$ cat src/rtl/frodo_host_bridge.sv
// rtl/frodo_host_bridge.sv - host load/run/dump command bridge around the Frodo accelerator
// Optional RUN watchdog is compiled in with FRODO_BRIDGE_TIMEOUT_EN.
module frodo_host_bridge #(
    parameter int ADDR_WIDTH     = 12,
    parameter int DATA_WIDTH     = 64,
    parameter int TIMEOUT_CYCLES = 1000000
) (
    input  logic                  clk,
    input  logic                  rst,
    input  logic                  cmd_valid,
    output logic                  cmd_ready,
    input  logic [1:0]            cmd_op,
    input  logic                  cmd_bank,
    input  logic [ADDR_WIDTH-1:0] cmd_base,
    input  logic [ADDR_WIDTH:0]   cmd_len,
    input  logic [1:0]            cmd_level,
    input  logic [1:0]            cmd_mode,
    input  logic [DATA_WIDTH-1:0] s_data,
    input  logic                  s_valid,
    output logic                  s_ready,
    output logic [DATA_WIDTH-1:0] m_data,
    output logic                  m_valid,
    input  logic                  m_ready,
    output logic                  m_last,
    output logic [ADDR_WIDTH-1:0] mem0_addr,
    output logic [ADDR_WIDTH-1:0] mem1_addr,
    output logic                  mem0_wr_en,
    output logic                  mem1_wr_en,
    output logic [DATA_WIDTH-1:0] mem_wr_data,
    input  logic [DATA_WIDTH-1:0] mem0_rd_data,
    input  logic [DATA_WIDTH-1:0] mem1_rd_data,
    output logic                  acc_start,
    output logic [1:0]            acc_level,
    output logic [1:0]            acc_mode,
    input  logic                  acc_valid,
    output logic                  busy,
    output logic                  cmd_done,
    output logic                  err
);

    localparam int CW = ADDR_WIDTH + 1;

    localparam logic [2:0] S_IDLE      = 3'd0;
    localparam logic [2:0] S_LOAD      = 3'd1;
    localparam logic [2:0] S_RUN_START = 3'd2;
    localparam logic [2:0] S_RUN_WAIT  = 3'd3;
    localparam logic [2:0] S_DUMP      = 3'd4;

    localparam logic [1:0] OP_LOAD = 2'd0;
    localparam logic [1:0] OP_RUN  = 2'd1;
    localparam logic [1:0] OP_DUMP = 2'd2;
    localparam logic [1:0] OP_RSVD = 2'd3;

    logic [2:0]            state;
    logic                  bank_q;
    logic [ADDR_WIDTH-1:0] base_q;
    logic [CW-1:0]         len_q;
    logic [1:0]            level_q;
    logic [1:0]            mode_q;
    logic [CW-1:0]         count;
    logic                  rd_pending;
    logic                  rd_last;
    logic [DATA_WIDTH-1:0] fifo_data [0:1];
    logic                  fifo_last [0:1];
    logic                  wr_ptr;
    logic                  rd_ptr;
    logic [1:0]            occ;
    logic                  cmd_done_q;
    logic                  err_q;

`ifdef FRODO_BRIDGE_TIMEOUT_EN
    logic [31:0]           timer;
`endif

    logic                  cmd_fire;
    logic                  first_issue;
    logic                  dump_issue;
    logic                  rd_issue;
    logic                  issue_last;
    logic                  pop;
    logic                  load_fire;
    logic                  run_active;
    logic [1:0]            occ_after;
    logic [ADDR_WIDTH-1:0] seq_addr;
    logic [ADDR_WIDTH-1:0] mem_addr;
    logic [DATA_WIDTH-1:0] rd_word;

    assign cmd_ready   = (state == S_IDLE) && !rst;
    assign cmd_fire    = cmd_valid && cmd_ready;
    assign s_ready     = (state == S_LOAD);
    assign load_fire   = s_valid && s_ready;

    // The first DUMP read goes out in the accept cycle so the host sees data two cycles later.
    assign first_issue = cmd_fire && (cmd_op == OP_DUMP) && (cmd_len != '0);

    assign m_valid     = (occ != 2'd0);
    assign m_data      = m_valid ? fifo_data[rd_ptr] : '0;
    assign m_last      = m_valid && fifo_last[rd_ptr];
    assign pop         = m_valid && m_ready;

    // Occupancy once this cycle's pop and landing read are accounted for; keeps 1 word/cycle.
    assign occ_after   = occ + {1'b0, rd_pending} - {1'b0, pop};
    assign dump_issue  = (state == S_DUMP) && (count < len_q) && (occ_after < 2'd2);
    assign rd_issue    = first_issue || dump_issue;
    assign issue_last  = first_issue ? (cmd_len == CW'(1)) : (count == len_q - CW'(1));

    assign seq_addr    = base_q + count[ADDR_WIDTH-1:0];
    assign mem_addr    = first_issue ? cmd_base :
                         ((state == S_LOAD) || (state == S_DUMP)) ? seq_addr : '0;
    assign mem0_addr   = mem_addr;
    assign mem1_addr   = mem_addr;
    assign mem0_wr_en  = load_fire && !bank_q;
    assign mem1_wr_en  = load_fire && bank_q;
    assign mem_wr_data = (state == S_LOAD) ? s_data : '0;
    assign rd_word     = bank_q ? mem1_rd_data : mem0_rd_data;

    assign run_active  = (state == S_RUN_START) || (state == S_RUN_WAIT);
    assign acc_start   = (state == S_RUN_START);
    assign acc_level   = run_active ? level_q : 2'd0;
    assign acc_mode    = run_active ? mode_q : 2'd0;

    assign busy        = (state != S_IDLE);
    assign cmd_done    = cmd_done_q;
    assign err         = err_q;

    always_ff @(posedge clk) begin
        if (rst) begin
            state        <= S_IDLE;
            bank_q       <= 1'b0;
            base_q       <= '0;
            len_q        <= '0;
            level_q      <= 2'd0;
            mode_q       <= 2'd0;
            count        <= '0;
            rd_pending   <= 1'b0;
            rd_last      <= 1'b0;
            fifo_data[0] <= '0;
            fifo_data[1] <= '0;
            fifo_last[0] <= 1'b0;
            fifo_last[1] <= 1'b0;
            wr_ptr       <= 1'b0;
            rd_ptr       <= 1'b0;
            occ          <= 2'd0;
            cmd_done_q   <= 1'b0;
            err_q        <= 1'b0;
`ifdef FRODO_BRIDGE_TIMEOUT_EN
            timer        <= '0;
`endif
        end else begin
            cmd_done_q <= 1'b0;
            rd_pending <= rd_issue;
            rd_last    <= issue_last;
            occ        <= occ_after;
            if (rd_pending) begin
                fifo_data[wr_ptr] <= rd_word;
                fifo_last[wr_ptr] <= rd_last;
                wr_ptr            <= ~wr_ptr;
            end
            if (pop) begin
                rd_ptr <= ~rd_ptr;
            end

            case (state)
                S_IDLE: begin
                    if (cmd_fire) begin
                        bank_q  <= cmd_bank;
                        base_q  <= cmd_base;
                        len_q   <= cmd_len;
                        level_q <= cmd_level;
                        mode_q  <= cmd_mode;
                        err_q   <= (cmd_op == OP_RSVD);
                        count   <= first_issue ? CW'(1) : '0;
                        case (cmd_op)
                            OP_LOAD: begin
                                if (cmd_len == '0) cmd_done_q <= 1'b1;
                                else               state      <= S_LOAD;
                            end
                            OP_RUN:  state <= S_RUN_START;
                            OP_DUMP: begin
                                if (cmd_len == '0) cmd_done_q <= 1'b1;
                                else               state      <= S_DUMP;
                            end
                            default: cmd_done_q <= 1'b1;
                        endcase
                    end
                end
                S_LOAD: begin
                    if (load_fire) begin
                        count <= count + CW'(1);
                        if (count + CW'(1) == len_q) begin
                            cmd_done_q <= 1'b1;
                            state      <= S_IDLE;
                        end
                    end
                end
                S_RUN_START: begin
                    state <= S_RUN_WAIT;
`ifdef FRODO_BRIDGE_TIMEOUT_EN
                    timer <= '0;
`endif
                end
                S_RUN_WAIT: begin
                    if (acc_valid) begin
                        cmd_done_q <= 1'b1;
                        state      <= S_IDLE;
                    end
`ifdef FRODO_BRIDGE_TIMEOUT_EN
                    else if (timer == 32'(TIMEOUT_CYCLES - 1)) begin
                        err_q      <= 1'b1;
                        cmd_done_q <= 1'b1;
                        state      <= S_IDLE;
                    end else begin
                        timer <= timer + 32'd1;
                    end
`endif
                end
                S_DUMP: begin
                    if (dump_issue) begin
                        count <= count + CW'(1);
                    end
                    if (pop && m_last) begin
                        cmd_done_q <= 1'b1;
                        state      <= S_IDLE;
                    end
                end
                default: state <= S_IDLE;
            endcase
        end
    end

endmodule

$ cat config.mk
export PLATFORM = ihp-sg13g2
export DESIGN_NAME = frodo_host_bridge
export DESIGN_NICKNAME = d
export VERILOG_FILES = /design/src/rtl/frodo_host_bridge.sv
export SDC_FILE = /design/constraint.sdc
export NUM_CORES = 1
export LEC_CHECK = 0
export BUFFER_PORTS_ARGS = -buffer_cell sg13g2_buf_2
export CORE_ASPECT_RATIO = 1.75
export CORE_MARGIN = 20
export CORE_UTILIZATION = 45
export DETAILED_ROUTE_END_ITERATION = 10
export HOLD_SLACK_MARGIN = 0.08
export PLACE_DENSITY = 0.73
export SLEW_MARGIN = 20
export SYNTH_ARGS = -nofsm -noshare
export SYNTH_HDL_FRONTEND = slang
export SYNTH_SLANG_ARGS = --single-unit
$ cat constraint.sdc
create_clock -name clk -period 2.8 [get_ports clk]
set_input_delay 0.56 -clock clk [delete_from_list [all_inputs] [get_ports clk]]
set_output_delay 0.56 -clock clk [all_outputs]
set_load 0.01 [all_outputs]
Yosys cells after proc, flatten, opt, wreduce, memory -nomap -nowiden --
Memories as Yosys holds them, arrays and structs flattened. A register that Yosys moved wholly into a read port is not among the register bits. Cells that the tools add are included.
Operators by class: $add $sub $neg 5, $lt $le $gt $ge 2, equality and inequality tests 19, multiplexer cells 45, bitwise operators 2, reduce and logical (&&, ||, !) cells 30
Operators with widths (count):
- $mux 64 | 4
- $reduce_or 64->1 | 1
- $mux 13 | 3
- $pmux 13 s3 | 1
- $eq 13x13->1 | 2
- $mux 12 | 2
- $mux 1 | 22
- $mux 3 | 7
- $pmux 3 s5 | 1
- $add 13x1->13 const B | 1
- $eq 13x1->1 const B | 1
- $logic_not 13->1 | 1
- $lt 13x13->1 | 1
- $reduce_bool 13->1 | 1
- $sub 13x1->13 const B | 1
- $add 12x12->12 | 1
- $logic_and 1x1->1 | 12
- $pmux 3 s3 | 1
- $reduce_and 8->1 | 1
- $eq 3x2->1 const B | 2
- $ne 2x1->1 const B | 3
- $ne 2x2->1 const B | 3
- $ne 3x3->1 const B | 2
- $reduce_bool 3->1 | 2
- 21 further kinds | 27
Word-level totals: bits in registers 54, memory bits (writable) 130, bits of input ports 230, output and inout bits 166, word-level logic and storage cells 119, memories kept 2
Memories:
- fifo_data | words 2, bits a word 64, read ports 1, clocked after memory_dff 1, wr ports 2, RTL line 63 | logic [DATA_WIDTH-1:0] fifo_data [0:1];
- fifo_last | words 2, bits a word 1, read ports 1, clocked after memory_dff 1, wr ports 2, RTL line 64 | logic fifo_last [0:1];

Logic depth before layout (Yosys ltp) --
word-level depth 8, mapped depth 13

Worst setup path after synthesis --
Ideal clock, no wire load.
path kind register -> output, from register count[0], to output mem1_addr[11], arrival 1771 ps, required time 2240 ps, slack 469 ps, cell stages (with the launch flop) 14, cells stage by stage dfrbpq_1 > buf_1 > a22oi_1 > or4_1 > buf_1 > a221oi_1 > nor4_1 > a22oi_1 > nor3_1 > a221oi_1 > nor2_1 > or3_1 > nand4_1 > buf_1
Between the ends: longest elaborated chain between the ends 3
Ends and longest elaborated chain:
- from (decl) | RTL line 60 | logic [CW-1:0] count;
- from (signal assigned) | RTL line 172 | count <= first_issue ? CW'(1) : '0;
- from (signal assigned) | RTL line 189 | count <= count + CW'(1);
- from (signal assigned) | RTL line 219 | count <= count + CW'(1);
- $add 12x12->12 | RTL line 107 | assign seq_addr = base_q + count[ADDR_WIDTH-1:0];
- $mux 12 | RTL line 109 | ((state == S_LOAD) || (state == S_DUMP)) ? seq_addr : '0;
- $mux 12 | RTL line 108 | assign mem_addr = first_issue ? cmd_base :
- to (decl) | RTL line 26 | output logic [ADDR_WIDTH-1:0] mem1_addr,
No other way between the ends.

Worst setup path after layout --
from register count[1], to output mem0_addr[9]
Between the ends: longest elaborated chain between the ends 3
Ends and longest elaborated chain:
- $add 12x12->12 | RTL line 107
- $mux 12 | RTL line 109
- $mux 12 | RTL line 108
- to (decl) | RTL line 25 | output logic [ADDR_WIDTH-1:0] mem0_addr,
No other way between the ends.

==> impl_metrics.yaml <==
yosys:
  synth_top_flop_cell: "dfrbpq_1"
  syn_inst: 1346
  ys_ff_latch: 185
  yosysWarnings: 1
  ys_types: 32
  ys_seq_area_share_pct: 44.3
  syn-cell-area_um2: 20500
  avgSynthCellArea_um2: 15.2
clock_tree:
  cts_max_level: 5
  cts_inserted_buffers: 49
  clock_path_buffers: 3
  cts_root_buf: "buf_8"
  clk_latency_ns: 0.38
  clock-sinks: 185
  cts_tree: "built"
  path_clk_slew_ns: 0.03
grt:
  antenna_found_initial: 0
  grt_use_total_pct: 10.2
  grt_pass1_vias: 10800
  grt_max_degree: 17
  grt_pass1_wl_mm: 75.3
  grt_overflow_total: 0
timing:
  fin_crit_sh_pct: 97.5
  fin_crit_ns: 2.73
  finalSetupViolCount: 0
  hold_viol_final: 0
  drv_slew: 0
  tightest_slew_ns: 0.388
  drv_fanout: 1
  whs_ns: 0.293
  relSlewSlack_pct: 84.5
  max_freq_mhz: 366
  rsz0062_at_grt: "yes"
  fin_skew_ns: 0.0112
drt:
  wl_per_cell_um: 26.0
  routed_via_density: 5.48
  drt-metal2-wl_mm: 28.9
  drt_first_pass_iters: 4
  routed-wl-metal4_mm: 1.81
  drtIter0Drc: 570
  num_vias: 10900
  antenna_left: 0
  routed_wl_mm: 51.8
  drc_errors: 0
  route.metal3.wl_mm: 21.1
critical_path:
  cp_top_family: "compound AO/OA/AOI/OAI gates"
  path_buf_inv: 3
  endpoint_kind: "primary output"
  critPathArrivalTime_ns: 2.17
  max_stage_delay_ns: 0.26
  path_class: "reg -> out"
  reg2reg_to: "state[1]"
  crit_required_ns: 2.24
  startpoint_type: "register"
  regToRegSetupSlack_ns: 0.17
  cp_cell_sequence: "a22oi_1 -> buf_1 -> or3_1 -> a221oi_1 -> nor4_2 -> a21o_1 -> nand3_1 -> buf_1 -> nand3_1 -> o21ai_1 -> xnor2_1 -> o21ai_1 -> buf_2"
  rr_worst_depth: 10
  r2r_start: "count[3]"
  critPathMaxFanout: 6
  cpMaxStageDelayCell: "nor4_2"
placed_design:
  hpwl_mm: 42.6
  port_buffers: 395
  dpl_cell_area_um2: 25300
  placed_cells: 1927
  gp_congestion: 0.579
layout:
  postLayoutCoreUtil_pct: 60.8
  drive_above_1_share_pct: 23.0
  antenna_cells: 0
  final_cells: 1994
  fillCellCount: 2359
  final_area_um2: 27000
  area_delta_synth_final_pct: 31.9
  finish.net_count: 2219
power_and_ir_drop:
  p_leak_nw: 1250
  power-per-cell-area_nw_per_um2: 313
  ir_drop_mv: 3.87
hold_path:
  min_path_type: "reg -> reg"
  worstHoldStart: "mode_q[0]"
  hold-path-endpoint: "mode_q[0]"
  min_path_cells: 2
floorplan:
  core_area_um2: 44400
  tap-cell-count: 0
  placementRows: 73
  die_height_um: 322
  die-area_um2: 64800
  start_util_pct: 46.1
  ios: 396
  die_w_um: 201
run:
  drv_cap: 0
outcome:
  status: "finished, violations left"
  violations: "fanout limit"
-- per-layer routing --
layer   vias up  share of wire [%]  GRT usage, %
Metal1     5740                  -             -
Metal2     4912                 56          26.9
Metal3      266                 41          14.7
Metal4        2                3.5         0.209
Metal5        -              0.019             0
-- cell families after synthesis --
| logic type | after synthesis | synth area share (%) |
|---|---|---|
| simple gates | 517 | 21.7 |
| buf+inv | 214 | 7.19 |
| other cells | 1 | 0.0355 |
| compound gates | 264 | 12.7 |
| mux | 131 | 11.6 |
| flops | 185 | 44.3 |
| xor+xnor | 34 | 2.41 |
-- flip-flops by register name, indices dropped and copies added, names as in the netlist, named ones only --
name	cells
bank_q	1
base_q	12
cmd_done	1
count	13
err	1
fifo_data	128
fifo_last	2
len_q	13
level_q	2
mode_q	2
occ	2
rd_last	1
rd_pending	1
rd_ptr	1
state	3
wr_ptr	1
-- cells in the final DEF, fill, tap and decap left out, types with 70 or more instances in the layout --
| cell | count |
|---|---|
| buf_2 | 397 |
| inv_1 | 90 |
| mux2_1 | 131 |
| a21oi_1 | 108 |
| a22oi_1 | 70 |
| nand2b_1 | 84 |
| and2_1 | 76 |
| nor2b_1 | 86 |
| dfrbpq_1 | 180 |
| buf_1 | 142 |
| nand2_1 | 162 |
| tiehi | 185 |
-- cells in the mapped netlist (2+ instances only) --
library cell | number | area [µm²]
a221oi_1 | 11 | 160
nor2b_1 | 86 | 780
or2_1 | 5 | 45.4
xor2_1 | 9 | 131
xnor2_1 | 25 | 363
inv_1 | 83 | 452
dfrbpq_1 | 185 | 9060
nor4_1 | 4 | 43.5
nand3b_1 | 5 | 63.5
buf_4 | 2 | 29.0
nand2_1 | 162 | 1180
o21ai_1 | 68 | 617
or4_1 | 4 | 58.1
and3_1 | 2 | 25.4
a21oi_1 | 109 | 989
and2_1 | 77 | 699
buf_1 | 123 | 893
mux2_1 | 131 | 2380
nand3_1 | 20 | 181
nand4_1 | 7 | 76.2
nor3_1 | 19 | 172
buf_8 | 3 | 70.8
buf_2 | 3 | 27.2
or3_1 | 6 | 76.2
a22oi_1 | 70 | 759
nand2b_1 | 84 | 762
nor2_1 | 33 | 240
a21o_1 | 6 | 76.2
-- how the worst max path moves through the flow --
stage                   start       endpoint  slack [ns]  cells after the start
floorplan            count[0]  mem1_addr[11]        0.47                     13
global placement     count[2]       state[0]        0.31                     11
detailed placement   count[2]       state[1]        0.20                     11
CTS                 base_q[0]  mem0_addr[10]       0.008                     11
global route         count[1]   mem1_addr[9]       -0.05                     13
finish               count[1]   mem0_addr[9]        0.07                     13
-- where the power goes --
| group | total [mW] | switching [mW] | internal (mW) |
|---|---|---|---|
| logic | 1.87 | 1.04 | 0.833 |
| registers | 4.02 | 0.135 | 3.88 |
| clock network | 2.55 | 0.847 | 1.70 |
| total | 8.44 | 2.02 | 6.42 |
-- per-stage QoR --
stage	setup WS, ns	total power [mW]	setup TNS, ns
floorplan	0.469	5.18	0
global placement	0.312	5.86	0
detailed placement	0.204	5.89	0
CTS	0.00759	8.46	0
global route	-0.0469	8.81	-0.161
finish	0.0702	8.44	0
-- layout make-up --
type,instances,area [µm²],share of cell area [%]
Tie cell,185,1340,4.97
Inverter,83,452,1.67
Clock inverter,7,38.1,0.141
Timing Repair Buffer,539,4630,17.2
Clock buffer,49,1500,5.57
Multi-Input combinational cell,946,9960,36.9
Sequential cell,185,9070,33.6
-- worst reg2reg max path: cells and delay by family (launching register included) --
| family | cells | stage delay, ns |
|---|---|---|
| mux | 1 | 0.18 |
| compound gates | 3 | 0.50 |
| simple gates | 6 | 1.52 |
| flops | 1 | 0.29 |
-- repair_timing --
| action | CTS | global route |
|---|---|---|
| resized for setup | 5 | 6 |
| pin swaps | 5 | 13 |
| endpoints found under the setup margin | 6 | 20 |
| setup buffers | 2 | 10 |
| hold buffers | 0 | 0 |
No activity file was read; power rests on OpenSTA's default activity.
